File: src/rtl/dst_pkg.sv
// Shared constants for the 4x4 DST datapath.
package dst_pkg;
  localparam int DST_N  = 4;
  localparam int DST_NN = DST_N * DST_N;
endpackage

File: src/rtl/dst_norm_elem.sv
// Single-coefficient normalizer: round-half-up right shift, then narrow to OUT_W.
// DST_NORMALIZE_SAT_EN selects saturating narrowing (clamp flag live) over wrap-around.
module dst_norm_elem #(
  parameter int IN_W  = 24,
  parameter int OUT_W = 16,
  parameter int SHIFT = 14
) (
  input  logic signed [IN_W-1:0]  x,
  output logic signed [OUT_W-1:0] y,
  output logic                    clamp
);

  // Half an output LSB; zero when SHIFT is 0, so no rounding term is added.
  localparam logic signed [IN_W:0] HALF = (IN_W+1)'((64'd1 << SHIFT) >> 1);
`ifdef DST_NORMALIZE_SAT_EN
  localparam logic signed [IN_W:0] MAX_V = (IN_W+1)'((64'd1 << (OUT_W-1)) - 64'd1);
  localparam logic signed [IN_W:0] MIN_V = ~MAX_V;
`endif

  function automatic logic signed [IN_W:0] round_shift(input logic signed [IN_W:0] v);
    logic signed [IN_W:0] s;
    s = v + HALF;
    return s >>> SHIFT;
  endfunction

  // Returns {clamp_flag, narrowed_value}.
  function automatic logic [OUT_W:0] narrow(input logic signed [IN_W:0] v);
`ifdef DST_NORMALIZE_SAT_EN
    if (v > MAX_V) return {1'b1, MAX_V[OUT_W-1:0]};
    if (v < MIN_V) return {1'b1, MIN_V[OUT_W-1:0]};
`endif
    return {1'b0, v[OUT_W-1:0]};
  endfunction

  logic [OUT_W:0] nar_p0;

  always_comb begin
    nar_p0 = narrow(round_shift({x[IN_W-1], x}));
    y      = nar_p0[OUT_W-1:0];
    clamp  = nar_p0[OUT_W];
  end

endmodule

File: src/rtl/dst_normalize.sv
// Post-transform normalization for 4x4 DST blocks: 16 parallel elements, one register stage.
// Build macro DST_NORMALIZE_SAT_EN enables saturation and a live out_sat.
module dst_normalize
  import dst_pkg::*;
#(
  parameter int IN_W  = 24,
  parameter int OUT_W = 16,
  parameter int SHIFT = 14
) (
  input  logic                                               clk,
  input  logic                                               rst,
  input  logic                                               in_valid,
  input  logic signed [0:DST_N-1][0:DST_N-1][IN_W-1:0]       in_block,
  output logic                                               out_valid,
  output logic signed [0:DST_N-1][0:DST_N-1][OUT_W-1:0]      out_block,
  output logic                                               out_sat
);

  typedef logic [0:DST_N-1][0:DST_N-1][OUT_W-1:0] out_blk_t;

  out_blk_t            norm_p0;
  logic [DST_NN-1:0]   clamp_p0;

  for (genvar r = 0; r < DST_N; r++) begin : g_row
    for (genvar c = 0; c < DST_N; c++) begin : g_col
      dst_norm_elem #(
        .IN_W  (IN_W),
        .OUT_W (OUT_W),
        .SHIFT (SHIFT)
      ) u_elem (
        .x     ($signed(in_block[r][c])),
        .y     (norm_p0[r][c]),
        .clamp (clamp_p0[r*DST_N + c])
      );
    end
  end

  // ---- stage p0 -> p1: output register, enabled by in_valid ----
  out_blk_t blk_p1_d, blk_p1_q;
  logic     sat_p1_d, sat_p1_q;
  logic     vld_p1_d, vld_p1_q;

  always_comb begin
    blk_p1_d = blk_p1_q;
    sat_p1_d = sat_p1_q;
    vld_p1_d = in_valid;
    if (in_valid) begin
      blk_p1_d = norm_p0;
      sat_p1_d = |clamp_p0;
    end
  end

  always_ff @(posedge clk) begin
    if (rst) begin
      vld_p1_q <= 1'b0;
      sat_p1_q <= 1'b0;
      blk_p1_q <= '0;
    end else begin
      vld_p1_q <= vld_p1_d;
      sat_p1_q <= sat_p1_d;
      blk_p1_q <= blk_p1_d;
    end
  end

  assign out_valid = vld_p1_q;
  assign out_block = blk_p1_q;
  assign out_sat   = sat_p1_q;

endmodule

File: config.mk
export PLATFORM = ihp-sg13g2
export DESIGN_NAME = dst_normalize
export DESIGN_NICKNAME = d
export VERILOG_FILES = /design/src/rtl/dst_pkg.sv /design/src/rtl/dst_norm_elem.sv /design/src/rtl/dst_normalize.sv
export SDC_FILE = /design/constraint.sdc
export NUM_CORES = 1
export LEC_CHECK = 0
export BUFFER_PORTS_ARGS = -buffer_cell sg13g2_buf_2
export CAP_MARGIN = 20
export CORE_MARGIN = 30
export CORE_UTILIZATION = 47
export DETAILED_ROUTE_END_ITERATION = 8
export PLACE_DENSITY = 0.93
export SLEW_MARGIN = 10
export SYNTH_ARGS = -nofsm -noshare
export SYNTH_HDL_FRONTEND = slang
export SYNTH_SLANG_ARGS = --single-unit
File: constraint.sdc
create_clock -name clk -period 1 [get_ports clk]
set_input_delay 0.05 -clock clk [delete_from_list [all_inputs] [get_ports clk]]
set_output_delay 0.05 -clock clk [all_outputs]
set_load 0.05 [all_outputs]
==> flow_summary.rst, run 1 <==
.. list-table::
   :header-rows: 1

   * - Metric
     - Value
   * - Count of boundary I/O pins
     - 645
   * - Synth Register Bits
     - 177
   * - Kind of path behind the tightest hold check
     - in2reg
   * - Largest incremental delay on the critical path
     - 0.44 ns
   * - Post-synthesis sequential area ratio
     - 47.1%
   * - Main combinational cell family by area after synthesis
     - simple AND/OR/NAND/NOR gates
   * - GP Congestion
     - 0.628
   * - Die area
     - 66500 um^2
   * - Post-Syn Instances
     - 1172
   * - Number of nets in the finished design
     - 2395
   * - Most common cell in the netlist
     - dfrbpq_1
   * - Most numerous cell on the critical path
     - dlygate4sd3_1
   * - Sort of element at the end of the critical path
     - register
   * - Max_slew headroom
     - 88.4%
   * - Effective utilization at floorplan
     - 47.5%
   * - Number of vias per cell
     - 6.24
   * - Max Transition Viols Final
     - 0
   * - Max-fanout violation count
     - 1
   * - Achievable Freq
     - 885 MHz
   * - Post-DR wirelength/cell
     - 35.8 um
   * - Clock transition at the registers of the reported paths
     - 0.03 ns
   * - Number of buffers created by CTS
     - 49
   * - Hold path depth
     - 4
   * - Uppermost routed layer
     - Metal5
   * - Height of the chip
     - 258 um
   * - Cell breakdown of the critical path
     - dlygate4sd3_1, buf_2, nand4_1, xor2_1, dlygate4sd3_1, a21oi_2
   * - Critical Path Slowest Stage Cell
     - dlygate4sd3_1
   * - Standard cell core area
     - 38800 um^2
   * - Cell area after synthesis
     - 18400 um^2
   * - Total wire length after detailed routing
     - 72400 um
   * - Setup slack after placement
     - -0.228 ns
   * - Synth top area cells
     - dfrbpq_1 (47%), a21oi_1 (6.9%), xnor2_1 (6.8%), o21ai_1 (6.4%), buf_1 (4.5%)
   * - CP Launch Type
     - input pin
   * - P_leak
     - 935 nW
   * - Setup repair after global routing missed its margin
     - true
   * - DRC violation count after routing
     - 0
   * - Max Buffers Root-to-Sink
     - 3
   * - Type of the setup path with the least slack
     - in2reg
   * - Largest vdd supply drop
     - 24.8 mV
   * - Metal2 layer wirelength in the final routing
     - 33900 um
   * - Tap cells
     - 0
   * - Worst-case reg-to-reg path depth
     - 4
   * - Global-route usage over all layers
     - 13.7%
   * - Dominant register cell in the synthesized netlist
     - dfrbpq_1
   * - Vias post-DR
     - 12.6k
   * - Overall overflow remaining after global route
     - 0
   * - Portion of synthesized cell area occupied by the leading cell type
     - 47.1%
   * - Vias in the first global route
     - 12.0k
   * - Transition at the pin with the smallest max-transition slack
     - 0.290 ns
   * - CTS sink cnt
     - 177
   * - Final setup fails
     - 5
   * - Routed Metal4 length
     - 8180 um
   * - Metal3 wirelength from detailed routing
     - 30100 um
   * - Proportion of synthesized area in mux cells
     - 0.887%
   * - Shortest period the worst path allows
     - 1.13 ns
   * - Worst clock skew
     - 0 ns
   * - Final period util
     - 113%
   * - Router iterations before antenna repair
     - 5
   * - Clock latency on the worst-skew pair
     - 0.37 ns
   * - Data arrival, critical path
     - 1.37 ns
   * - Final antenna diode count
     - 0
   * - Most common library cells after synthesis
     - dfrbpq_1 (177), a21oi_1 (141), o21ai_1 (129)
   * - Share of post-route cells with drive strength above 1
     - 26.7%
   * - Antenna Violating Nets Remaining
     - 0
   * - Area growth from synthesis to layout
     - 56.0%
   * - Endpoints failing hold
     - 0
   * - H-tree levels
     - 5
   * - Largest net degree at the start of global routing
     - 17
   * - Max-capacitance violation count
     - 0
   * - Post-DP Area
     - 23600 um^2
   * - Port buffer count
     - 435
   * - Result of the run
     - finished with violations
   * - Synthesized area divided by synthesized cell count
     - 15.7 um^2
   * - Site Rows
     - 52
   * - CTS tree
     - built
   * - Overall die width
     - 258 um
   * - Root Driver
     - buf_8
   * - Largest fanout on the critical path
     - 4
   * - Post-synthesis simple-gate area fraction
     - 20.1%
   * - Number of antenna violations at the first check in global routing
     - 0
   * - Crit path setup slack, layout
     - -0.129 ns
   * - Warnings from Yosys
     - 1
   * - DRT iter0 DRCs
     - 1423
   * - CP required
     - 1.25 ns
   * - Post-route design area
     - 28700 um^2
   * - Power density of the placed cells
     - 753 nW/um^2
   * - Number of library cell types mapped by synthesis
     - 28
   * - Half-perimeter wire length after detailed placement
     - 47600 um
   * - Xor and xnor area share after synthesis
     - 11.0%
   * - Violations in the final reports
     - fanout limit, setup timing
   * - Area fraction in compound gates after synthesis
     - 13.4%
   * - Top cell type by total area after synthesis
     - dfrbpq_1
   * - First-pass GRT wire length
     - 100000 um
-- logic make-up after synthesis --
kind of cell | count (synthesis)
multiplexers | 9
XOR/XNOR | 139
other | 2
buffers and inverters | 178
flip-flops | 177
AO/OA/AOI/OAI | 271
AND/OR/NAND/NOR | 396
-- registers in the layout, indices dropped and copies added, names as in the netlist --
| signal | flops |
|---|---|
| out_block | 176 |
| out_valid | 1 |
-- where the power goes --
part,total (mW),switching (mW),internal (mW)
combinational,3.97,2.45,1.52
sequential,10.3,0.215,10.1
clock,7.33,2.54,4.80
total,21.6,5.20,16.4
-- cell type report --
type | count | area, um^2
clock buffer | 49 | 1500
clock inverter | 15 | 81.6
fill | 1431 | 10100
inverter | 13 | 70.8
multi-input combinational | 815 | 8390
sequential | 177 | 8670
tie | 178 | 1290
timing repair buffer | 774 | 8700
-- routing by layer --
metal | GRT usage, % | vias to the layer above
Metal5 | 0 | -
Metal4 | 2.39 | 53
Metal3 | 19.8 | 1008
Metal2 | 34.2 | 5973
Metal1 | - | 5569
-- critical path, delay by kind of cell --
| kind | cells | cell delay (ns) |
|---|---|---|
| buffers and inverters | 3 | 0.89 |
| and+or+nand+nor | 1 | 0.19 |
| xor gates and xnor gates | 1 | 0.16 |
| AOI/OAI and AO/OA | 1 | 0.08 |
-- through the flow --
stage | hold WS (ns) | utilization, % | setup TNS (ns) | std cells | total power [mW]
6_report | 0.0260 | 74.0 | -0.167 | 2021 | 21.6
5_1_grt | 0.0125 | 74.0 | -0.149 | 2021 | 22.1
4_1_cts | 0.000449 | 74.0 | 0 | 2025 | 21.3
3_5_place_dp | 0.264 | 60.8 | -1.18 | 1744 | 13.6
3_3_place_gp | 0.253 | 60.8 | 0 | 1741 | 13.5
2_1_floorplan | 0.164 | - | 0 | 1348 | 12.3
-- path summary, 6_finish.rpt --
| path | to | start | slack, ns |
|---|---|---|---|
| max | out_block[88] | in_block[140] | -0.13 |
| min | out_block[165] | in_block[257] | 0.03 |
| max reg2reg | out_block[35] | out_block[35] | 0.12 |
| min reg2reg | out_block[38] | out_block[38] | 0.31 |
-- placed cells by master, fill, tap and decap left out, drive strengths merged, types with 11 or more instances in the layout --
master / Yosys / routed
xor2: 53 / 53
o21ai: 129 / 129
inv: 13 / 28
nor3: 33 / 33
nor2: 83 / 83
nand2b: 26 / 26
dfrbpq: 177 / 177
and3: 20 / 20
buf: 165 / 614
nand3: 44 / 44
and4: 15 / 15
xnor2: 86 / 86
tiehi: 1 / 177
dlygate4sd3: 0 / 207
nand3b: 13 / 13
nor2b: 42 / 42
a21oi: 141 / 141
nand4: 43 / 43
and2: 11 / 11
nand2: 62 / 62
-- repair_timing --
| action | CTS | global route |
|---|---|---|
| endpoints found under the setup margin | 0 | 22 |
| hold buffers | 217 | 2 |
| endpoints found under the hold margin | 169 | 2 |
| setup buffers | 0 | 4 |
| resized for setup | 0 | 17 |
Note: power is estimated with default switching activity, not from simulation.
==> run 2: changes to the inputs <==
--- a/config.mk
+++ b/config.mk
@@ -11,6 +11,7 @@
 export CORE_UTILIZATION = 47
 export DETAILED_ROUTE_END_ITERATION = 8
 export PLACE_DENSITY = 0.93
+export SETUP_SLACK_MARGIN = 0.5
 export SLEW_MARGIN = 10
 export SYNTH_ARGS = -nofsm -noshare
 export SYNTH_HDL_FRONTEND = slang
==> flow_summary.rst, run 2 (synthesized netlist as in run 1, its figures left out) <==
.. list-table::
   :header-rows: 1

   * - Metric
     - Value
   * - Site Rows
     - 52 (unchanged)
   * - Standard cell core area
     - 38800 um^2 (unchanged)
   * - Cell internal power dissipation
     - 17.5 mW (was 16.4 mW)
   * - Vias in the first global route
     - 13.5k (was 12.0k)
   * - Type of the setup path with the least slack
     - reg2reg (was in2reg)
   * - # fillers
     - 763 (was 1431)
   * - Most common cell after layout, fill and taps aside
     - buf_8 (was buf_2)
   * - Final setup fails
     - 0 (was 5)
   * - Power density of the placed cells
     - 696 nW/um^2 (was 753 nW/um^2)
   * - Final period util
     - 93.9% (was 113%)
   * - Net switching power figure
     - 6.56 mW (was 5.20 mW)
   * - Launch instance of the worst min-delay path
     - in_block[231] (was in_block[257])
   * - Max-fanout violation count
     - 1 (unchanged)
   * - End of the worst hold path
     - out_block[145] (was out_block[165])
   * - Transition at the pin with the smallest max-transition slack
     - 0.302 ns (was 0.290 ns)
   * - Overall overflow remaining after global route
     - 0 (unchanged)
   * - Final antenna diode count
     - 0 (unchanged)
   * - Achievable Freq
     - 1060 MHz (was 885 MHz)
   * - CP required
     - 1.20 ns (was 1.25 ns)
   * - Critical Path Slowest Stage Cell
     - a21oi_1 (was dlygate4sd3_1)
   * - Number of buffers created by CTS
     - 49 (unchanged)
   * - Half-perimeter wire length after detailed placement
     - 47200 um (was 47600 um)
   * - Max Buffers Root-to-Sink
     - 3 (unchanged)
   * - Height of the chip
     - 258 um (unchanged)
   * - Aggregate negative setup slack
     - 0 ns (was -0.167 ns)
   * - Count of boundary I/O pins
     - 645 (unchanged)
   * - Overall die width
     - 258 um (unchanged)
   * - Tap cells
     - 0 (unchanged)
   * - Largest net degree at the start of global routing
     - 17 (unchanged)
   * - CP bufs+invs
     - 2 (was 3)
   * - Crit path setup slack, layout
     - 0.0609 ns (was -0.129 ns)
   * - GP Congestion
     - 0.650 (was 0.628)
   * - Setup slack after placement
     - -0.0745 ns (was -0.228 ns)
   * - Reg-to-reg critical path endpoint
     - out_block[231] (was out_block[35])
   * - Largest fanout on the critical path
     - 2 (was 4)
   * - Kind of path behind the tightest hold check
     - in2reg (unchanged)
   * - Violations in the final reports
     - fanout limit (was fanout limit, setup timing)
   * - CP Launch Type
     - register (was input pin)
   * - Shortest period the worst path allows
     - 0.939 ns (was 1.13 ns)
   * - Endpoints failing hold
     - 0 (unchanged)
   * - Number of antenna violations at the first check in global routing
     - 0 (unchanged)
   * - CTS sink cnt
     - 177 (unchanged)
   * - Clock transition at the registers of the reported paths
     - 0.03 ns (about the same)
   * - Switch share
     - 27.3% (was 24.0%)
   * - First-pass GRT wire length
     - 123000 um (was 100000 um)
   * - Die area
     - 66500 um^2 (unchanged)
   * - Sort of element at the end of the critical path
     - register (unchanged)
   * - Reg-to-reg critical path startpoint
     - out_block[231] (was out_block[35])
   * - Max Transition Viols Final
     - 0 (unchanged)
   * - Number of nets in the finished design
     - 2579 (was 2395)
   * - P_leak
     - 785 nW (was 935 nW)
   * - Clock network fraction of total power
     - 32.7% (was 33.9%)
   * - Setup repair after global routing missed its margin
     - true (unchanged)
   * - Post-DR wirelength/cell
     - 50.7 um (was 35.8 um)
   * - Data arrival, critical path
     - 1.14 ns (was 1.37 ns)
   * - DRC violation count after routing
     - 0 (unchanged)
   * - Router iterations before antenna repair
     - 5 (unchanged)
   * - Total wire length after detailed routing
     - 112000 um (was 72400 um)
   * - Share of post-route cells with drive strength above 1
     - 44.2% (was 26.7%)
   * - Number of vias per cell
     - 7.28 (was 6.24)
   * - Largest delay contributor family on the critical path
     - compound AO/OA/AOI/OAI gates (was buffers and inverters)
   * - Setup slack, reg-to-reg
     - 0.06 ns (was 0.12 ns)
   * - Result of the run
     - finished with violations (unchanged)
   * - Hold path depth
     - 4 (unchanged)
   * - Cell breakdown of the critical path
     - buf_1, buf_2, o21ai_1, a21oi_1 (was dlygate4sd3_1, buf_2, nand4_1, xor2_1, dlygate4sd3_1, a21oi_2)
   * - Root Driver
     - buf_8 (unchanged)
   * - Sequential Power Share
     - 44.3% (was 47.7%)
   * - Largest vdd supply drop
     - 9.74 mV (was 24.8 mV)
   * - DRT iter0 DRCs
     - 2760 (was 1423)
   * - Effective utilization at floorplan
     - 47.5% (unchanged)
   * - Antenna Violating Nets Remaining
     - 0 (unchanged)
   * - Worst-case reg-to-reg path depth
     - 4 (unchanged)
   * - Most frequent cells in the layout
     - buf_8 (282), buf_1 (257), buf_2 (248) (was buf_2 (446), dlygate4sd3_1 (207), dfrbpq_1 (177), tiehi (177), a21oi_1 (138))
   * - Final Power
     - 24.1 mW (was 21.6 mW)
   * - H-tree levels
     - 5 (unchanged)
   * - Max_slew headroom
     - 88.0% (was 88.4%)
   * - Global-route usage over all layers
     - 17.1% (was 13.7%)
   * - Largest incremental delay on the critical path
     - 0.22 ns (was 0.44 ns)
   * - Vias post-DR
     - 16.1k (was 12.6k)
   * - Area growth from synthesis to layout
     - 87.9% (was 56.0%)
   * - CTS tree
     - built (unchanged)
   * - Port buffer count
     - 435 (unchanged)
   * - Flip-flop count of the largest register, all copies and words added
     - 176 (unchanged)
   * - Fraction of power consumed by combinational cells
     - 23.0% (was 18.4%)
   * - Clock latency on the worst-skew pair
     - 0.37 ns (about the same)
   * - Worst clock skew
     - 0 ns (unchanged)
   * - Max-capacitance violation count
     - 0 (unchanged)
==> run 2: cell count changes in the layout (fill, tap and decap cells not counted), moves of 45 or more <==
cell	previous run	this run
buf_8	51	282
buf_2	446	248
dfrbpq_1	177	0
dfrbpq_2	0	177
buf_1	93	257
dlygate4sd3_1	207	73
a21oi_1	138	74
a21oi_2	3	67
dlygate4sd2_1	2	66
buf_4	7	52
==> run 2: routing by layer <==
metal   up-vias  track usage [%]  wire (um)  share of wire [%]
Metal3     2292             23.9      43800                 39
Metal1     5935                -          -                  -
Metal4      197             3.96      21300                 19
Metal2     7629             42.7      45000                 40
Metal5        -            0.230       1630                1.5
==> run 2: cell type report <==
type,count,area [um^2],share of cell area [%]
Timing Repair Buffer,958,13500,38.9
Sequential cell,177,8990,26.0
Inverter,13,85.3,0.247
Tie cell,178,1290,3.73
Clock inverter,15,81.6,0.236
Clock buffer,50,1510,4.37
Multi-Input combinational cell,815,9170,26.5
==> run 2: how the worst max path moves through the flow <==
| stage | slack [ns] | endpoint | cells past startpoint | start |
|---|---|---|---|---|
| after floorplan | 0.27 | out_block[137] | 4 | in_block[205] |
| after global placement | 0.07 | out_block[41] | 5 | in_block[62] |
| final | 0.06 | out_block[231] | 4 | out_block[231] |
| after detailed placement | -0.07 | out_block[192] | 9 | in_valid |
| after CTS | 0.14 | out_block[238] | 1 | out_block[234] |
| after global routing | 0.06 | out_block[10] | 2 | out_block[10] |
==> run 2: worst register-to-register path: cells and delay by family (launching register included) <==
kind	cells	stage delay, ns
compound gates	2	0.37
flops	1	0.21
buf+inv	2	0.19
==> run 2: stage by stage <==
| stage | instances | utilization (%) | cell area (um^2) | hold slack (ns) |
|---|---|---|---|---|
| final | 2206 | 89.2 | 34600 | 0.00935 |
| after global routing | 2206 | 89.2 | 34600 | -0.0114 |
| after CTS | 2078 | 82.4 | 32000 | -0.0494 |
| after detailed placement | 1740 | 61.0 | 23700 | 0.254 |
| after global placement | 1738 | 61.0 | 23600 | 0.241 |
| after floorplan | 1348 | - | 21300 | 0.164 |
==> run 2: repair_timing <==
item / in CTS / in global routing
cloned: 0 / 0
hold endpoints to repair: 172 / 9
pin swaps: 23 / 156
endpoints found under the setup margin: 322 / 433
gates resized for setup: 537 / 391
setup buffers: 131 / 127
hold buffers: 142 / 1
==> run 2: power by group through the flow <==
stage                     Sequential (mW)  Clock (mW)  Combinational [mW]
after global placement               10.4           0                3.07
after detailed placement             10.4           0                3.15
after global routing                 10.7        8.02                5.66
after floorplan                      11.2           0                1.50
after CTS                            10.5        7.27                4.40
final                                10.7        7.86                5.54
==> run 3: changes to the inputs <==
==> constraint.sdc (replaced) <==
create_clock -name clk -period 1 [get_ports clk]
set_input_delay 0 -clock clk [delete_from_list [all_inputs] [get_ports clk]]
set_output_delay 0 -clock clk [all_outputs]
set_load 0.05 [all_outputs]
==> flow_summary.rst, run 3 (synthesized netlist as in run 1, its figures left out) <==
.. list-table::
   :header-rows: 1

   * - Metric
     - Value
   * - Result of the run
     - finished with violations (unchanged)
   * - Violations in the final reports
     - hold timing, fanout limit (was fanout limit)
   * - Port buffer count
     - 435 (unchanged)
   * - Largest net degree at the start of global routing
     - 17 (unchanged)
   * - Achievable Freq
     - 1180 MHz (was 1060 MHz)
   * - First-pass GRT wire length
     - 123000 um (about the same)
   * - DRT iter0 DRCs
     - 2881 (was 2760)
   * - Max Buffers Root-to-Sink
     - 3 (unchanged)
   * - Router iterations before antenna repair
     - 6 (was 5)
   * - Number of buffers created by CTS
     - 49 (unchanged)
   * - Data arrival, critical path
     - 0.84 ns (was 1.14 ns)
   * - Largest fanout on the critical path
     - 5 (was 2)
   * - Share of post-route cells with drive strength above 1
     - 43.7% (was 44.2%)
   * - Global-route usage over all layers
     - 17.0% (was 17.1%)
   * - Final antenna diode count
     - 0 (unchanged)
   * - Effective utilization at floorplan
     - 47.5% (unchanged)
   * - Vias post-DR
     - 16.2k (was 16.1k)
   * - Final period util
     - 84.5% (was 93.9%)
   * - Endpoints failing hold
     - 2 (was 0)
   * - Power density of the placed cells
     - 696 nW/um^2 (about the same)
   * - Flip-flop and latch area
     - 8990 um^2 (unchanged)
   * - Routed Metal4 length
     - 20000 um (was 21300 um)
   * - Transition at the pin with the smallest max-transition slack
     - 0.349 ns (was 0.302 ns)
   * - Tap cells
     - 0 (unchanged)
   * - Max-capacitance violation count
     - 0 (unchanged)
   * - Area taken by multi-input logic gates
     - 9120 um^2 (was 9170 um^2)
   * - Die area
     - 66500 um^2 (unchanged)
   * - CP required
     - 1.00 ns (was 1.20 ns)
   * - Antenna Violating Nets Remaining
     - 0 (unchanged)
   * - Fraction of power consumed by combinational cells
     - 23.1% (was 23.0%)
   * - Metal3 wirelength from detailed routing
     - 47200 um (was 43800 um)
   * - Largest vdd supply drop
     - 15.2 mV (was 9.74 mV)
   * - Post-DR wirelength/cell
     - 51.0 um (was 50.7 um)
   * - Site Rows
     - 52 (unchanged)
   * - Shortest period the worst path allows
     - 0.845 ns (was 0.939 ns)
   * - Overall overflow remaining after global route
     - 0 (unchanged)
   * - Post-route non-filler standard cell count
     - 2210 (was 2206)
   * - Number of vias per cell
     - 7.35 (was 7.28)
   * - Count of boundary I/O pins
     - 645 (unchanged)
   * - Vias in the first global route
     - 13.6k (was 13.5k)
   * - Most frequent cells in the layout
     - buf_2 (264), buf_8 (258), buf_1 (252) (was buf_8 (282), buf_1 (257), buf_2 (248))
   * - Standard cell core area
     - 38800 um^2 (unchanged)
   * - Type of the setup path with the least slack
     - reg2out (was reg2reg)
   * - GP Congestion
     - 0.635 (was 0.650)
   * - Area growth from synthesis to layout
     - 86.8% (was 87.9%)
   * - Aggregate negative setup slack
     - 0 ns (unchanged)
   * - Final setup fails
     - 0 (unchanged)
   * - Max-fanout violation count
     - 1 (unchanged)
   * - Half-perimeter wire length after detailed placement
     - 47900 um (was 47200 um)
   * - Setup repair after global routing missed its margin
     - true (unchanged)
   * - Switch share
     - 27.0% (was 27.3%)
   * - P_leak
     - 791 nW (was 785 nW)
   * - # fillers
     - 763 (unchanged)
   * - Overall die width
     - 258 um (unchanged)
   * - Sort of element at the end of the critical path
     - output port (was register)
   * - Clock transition at the registers of the reported paths
     - 0.03 ns (about the same)
   * - Cell internal power dissipation
     - 17.5 mW (about the same)
   * - Clock latency on the worst-skew pair
     - 0.37 ns (about the same)
   * - Max Transition Viols Final
     - 0 (unchanged)
   * - Flip-flop count of the largest register, all copies and words added
     - 176 (unchanged)
   * - Max_slew headroom
     - 86.1% (was 88.0%)
   * - Number of nets in the finished design
     - 2583 (was 2579)
   * - Minimum hold slack
     - -0.0383 ns (was 0.00935 ns)
   * - Height of the chip
     - 258 um (unchanged)
   * - CP Launch Type
     - register (unchanged)
   * - DRC violation count after routing
     - 0 (unchanged)
   * - Root Driver
     - buf_8 (unchanged)
   * - Clock network fraction of total power
     - 32.3% (was 32.7%)
   * - Number of cells in the design after placement
     - 1738 (was 1740)
   * - Number of antenna violations at the first check in global routing
     - 0 (unchanged)
   * - Most common cell after layout, fill and taps aside
     - buf_2 (was buf_8)
   * - H-tree levels
     - 5 (unchanged)
   * - Kind of path behind the tightest hold check
     - in2reg (unchanged)
   * - Metal2 layer wirelength in the final routing
     - 43200 um (was 45000 um)
   * - Worst clock skew
     - 0 ns (unchanged)
   * - CTS tree
     - built (unchanged)
   * - Sequential Power Share
     - 44.6% (was 44.3%)
   * - Total wire length after detailed routing
     - 113000 um (was 112000 um)
   * - CTS sink cnt
     - 177 (unchanged)
   * - Net switching power figure
     - 6.46 mW (was 6.56 mW)
## run 3: power by group through the flow
stage,logic [mW],registers (mW),clock network (mW)
final,5.53,10.7,7.72
after global routing,5.61,10.7,7.89
after CTS,4.38,10.5,7.29
after detailed placement,3.16,10.5,0
after global placement,3.08,10.4,0
after floorplan,1.36,11.2,0
## run 3: per-layer routing
metal   global-route usage (%)  share of wire [%]  vias up
Metal1                       -                  -     5934
Metal3                    26.8                 42     2274
Metal5                   0.105                2.1        -
Metal4                    2.82                 18      280
Metal2                    40.0                 38     7752
## run 3: per-stage QoR
stage	hold slack, ns	util [%]	cell area (um^2)	setup WS [ns]	power (mW)
2_1_floorplan	0.114	-	20700	0.315	12.5
3_3_place_gp	0.194	61.1	23700	0.0904	13.5
3_5_place_dp	0.199	61.1	23700	0.0546	13.6
4_1_cts	-0.134	81.8	31700	0.208	22.2
5_1_grt	-0.0586	88.6	34400	0.125	24.2
6_report	-0.0383	88.6	34400	0.155	23.9
## run 3: final cells by class
class	instances	share of cell area, %
clock inverter	15	0.238
timing repair buffer	962	38.7
multi-input combinational	815	26.5
sequential	177	26.2
clock buffer	50	4.40
inverter	13	0.222
tie	178	3.76
## run 3: worst paths after layout
check / startpoint / end / slack [ns] / cells past startpoint
min: in_block[260] / out_block[167] / -0.04 / 4
max: out_block[26] / out_block[29] / 0.16 / 2
min reg2reg: out_block[232] / out_block[232] / 0.38 / 2
max reg2reg: out_block[250] / out_block[250] / 0.18 / 4
## run 3: timing repair
action                                 CTS  global route
endpoints found under the hold margin  174            39
setup endpoints to repair              308           432
pin swaps                               19           112
hold buffers                           157            23
gates resized for setup                480           440
setup buffers                          119           108
## run 3: worst max-delay path, cell delays in order (launching register included)
cell      delay, ns
dfrbpq_2       0.26
buf_8          0.12
buf_8          0.09
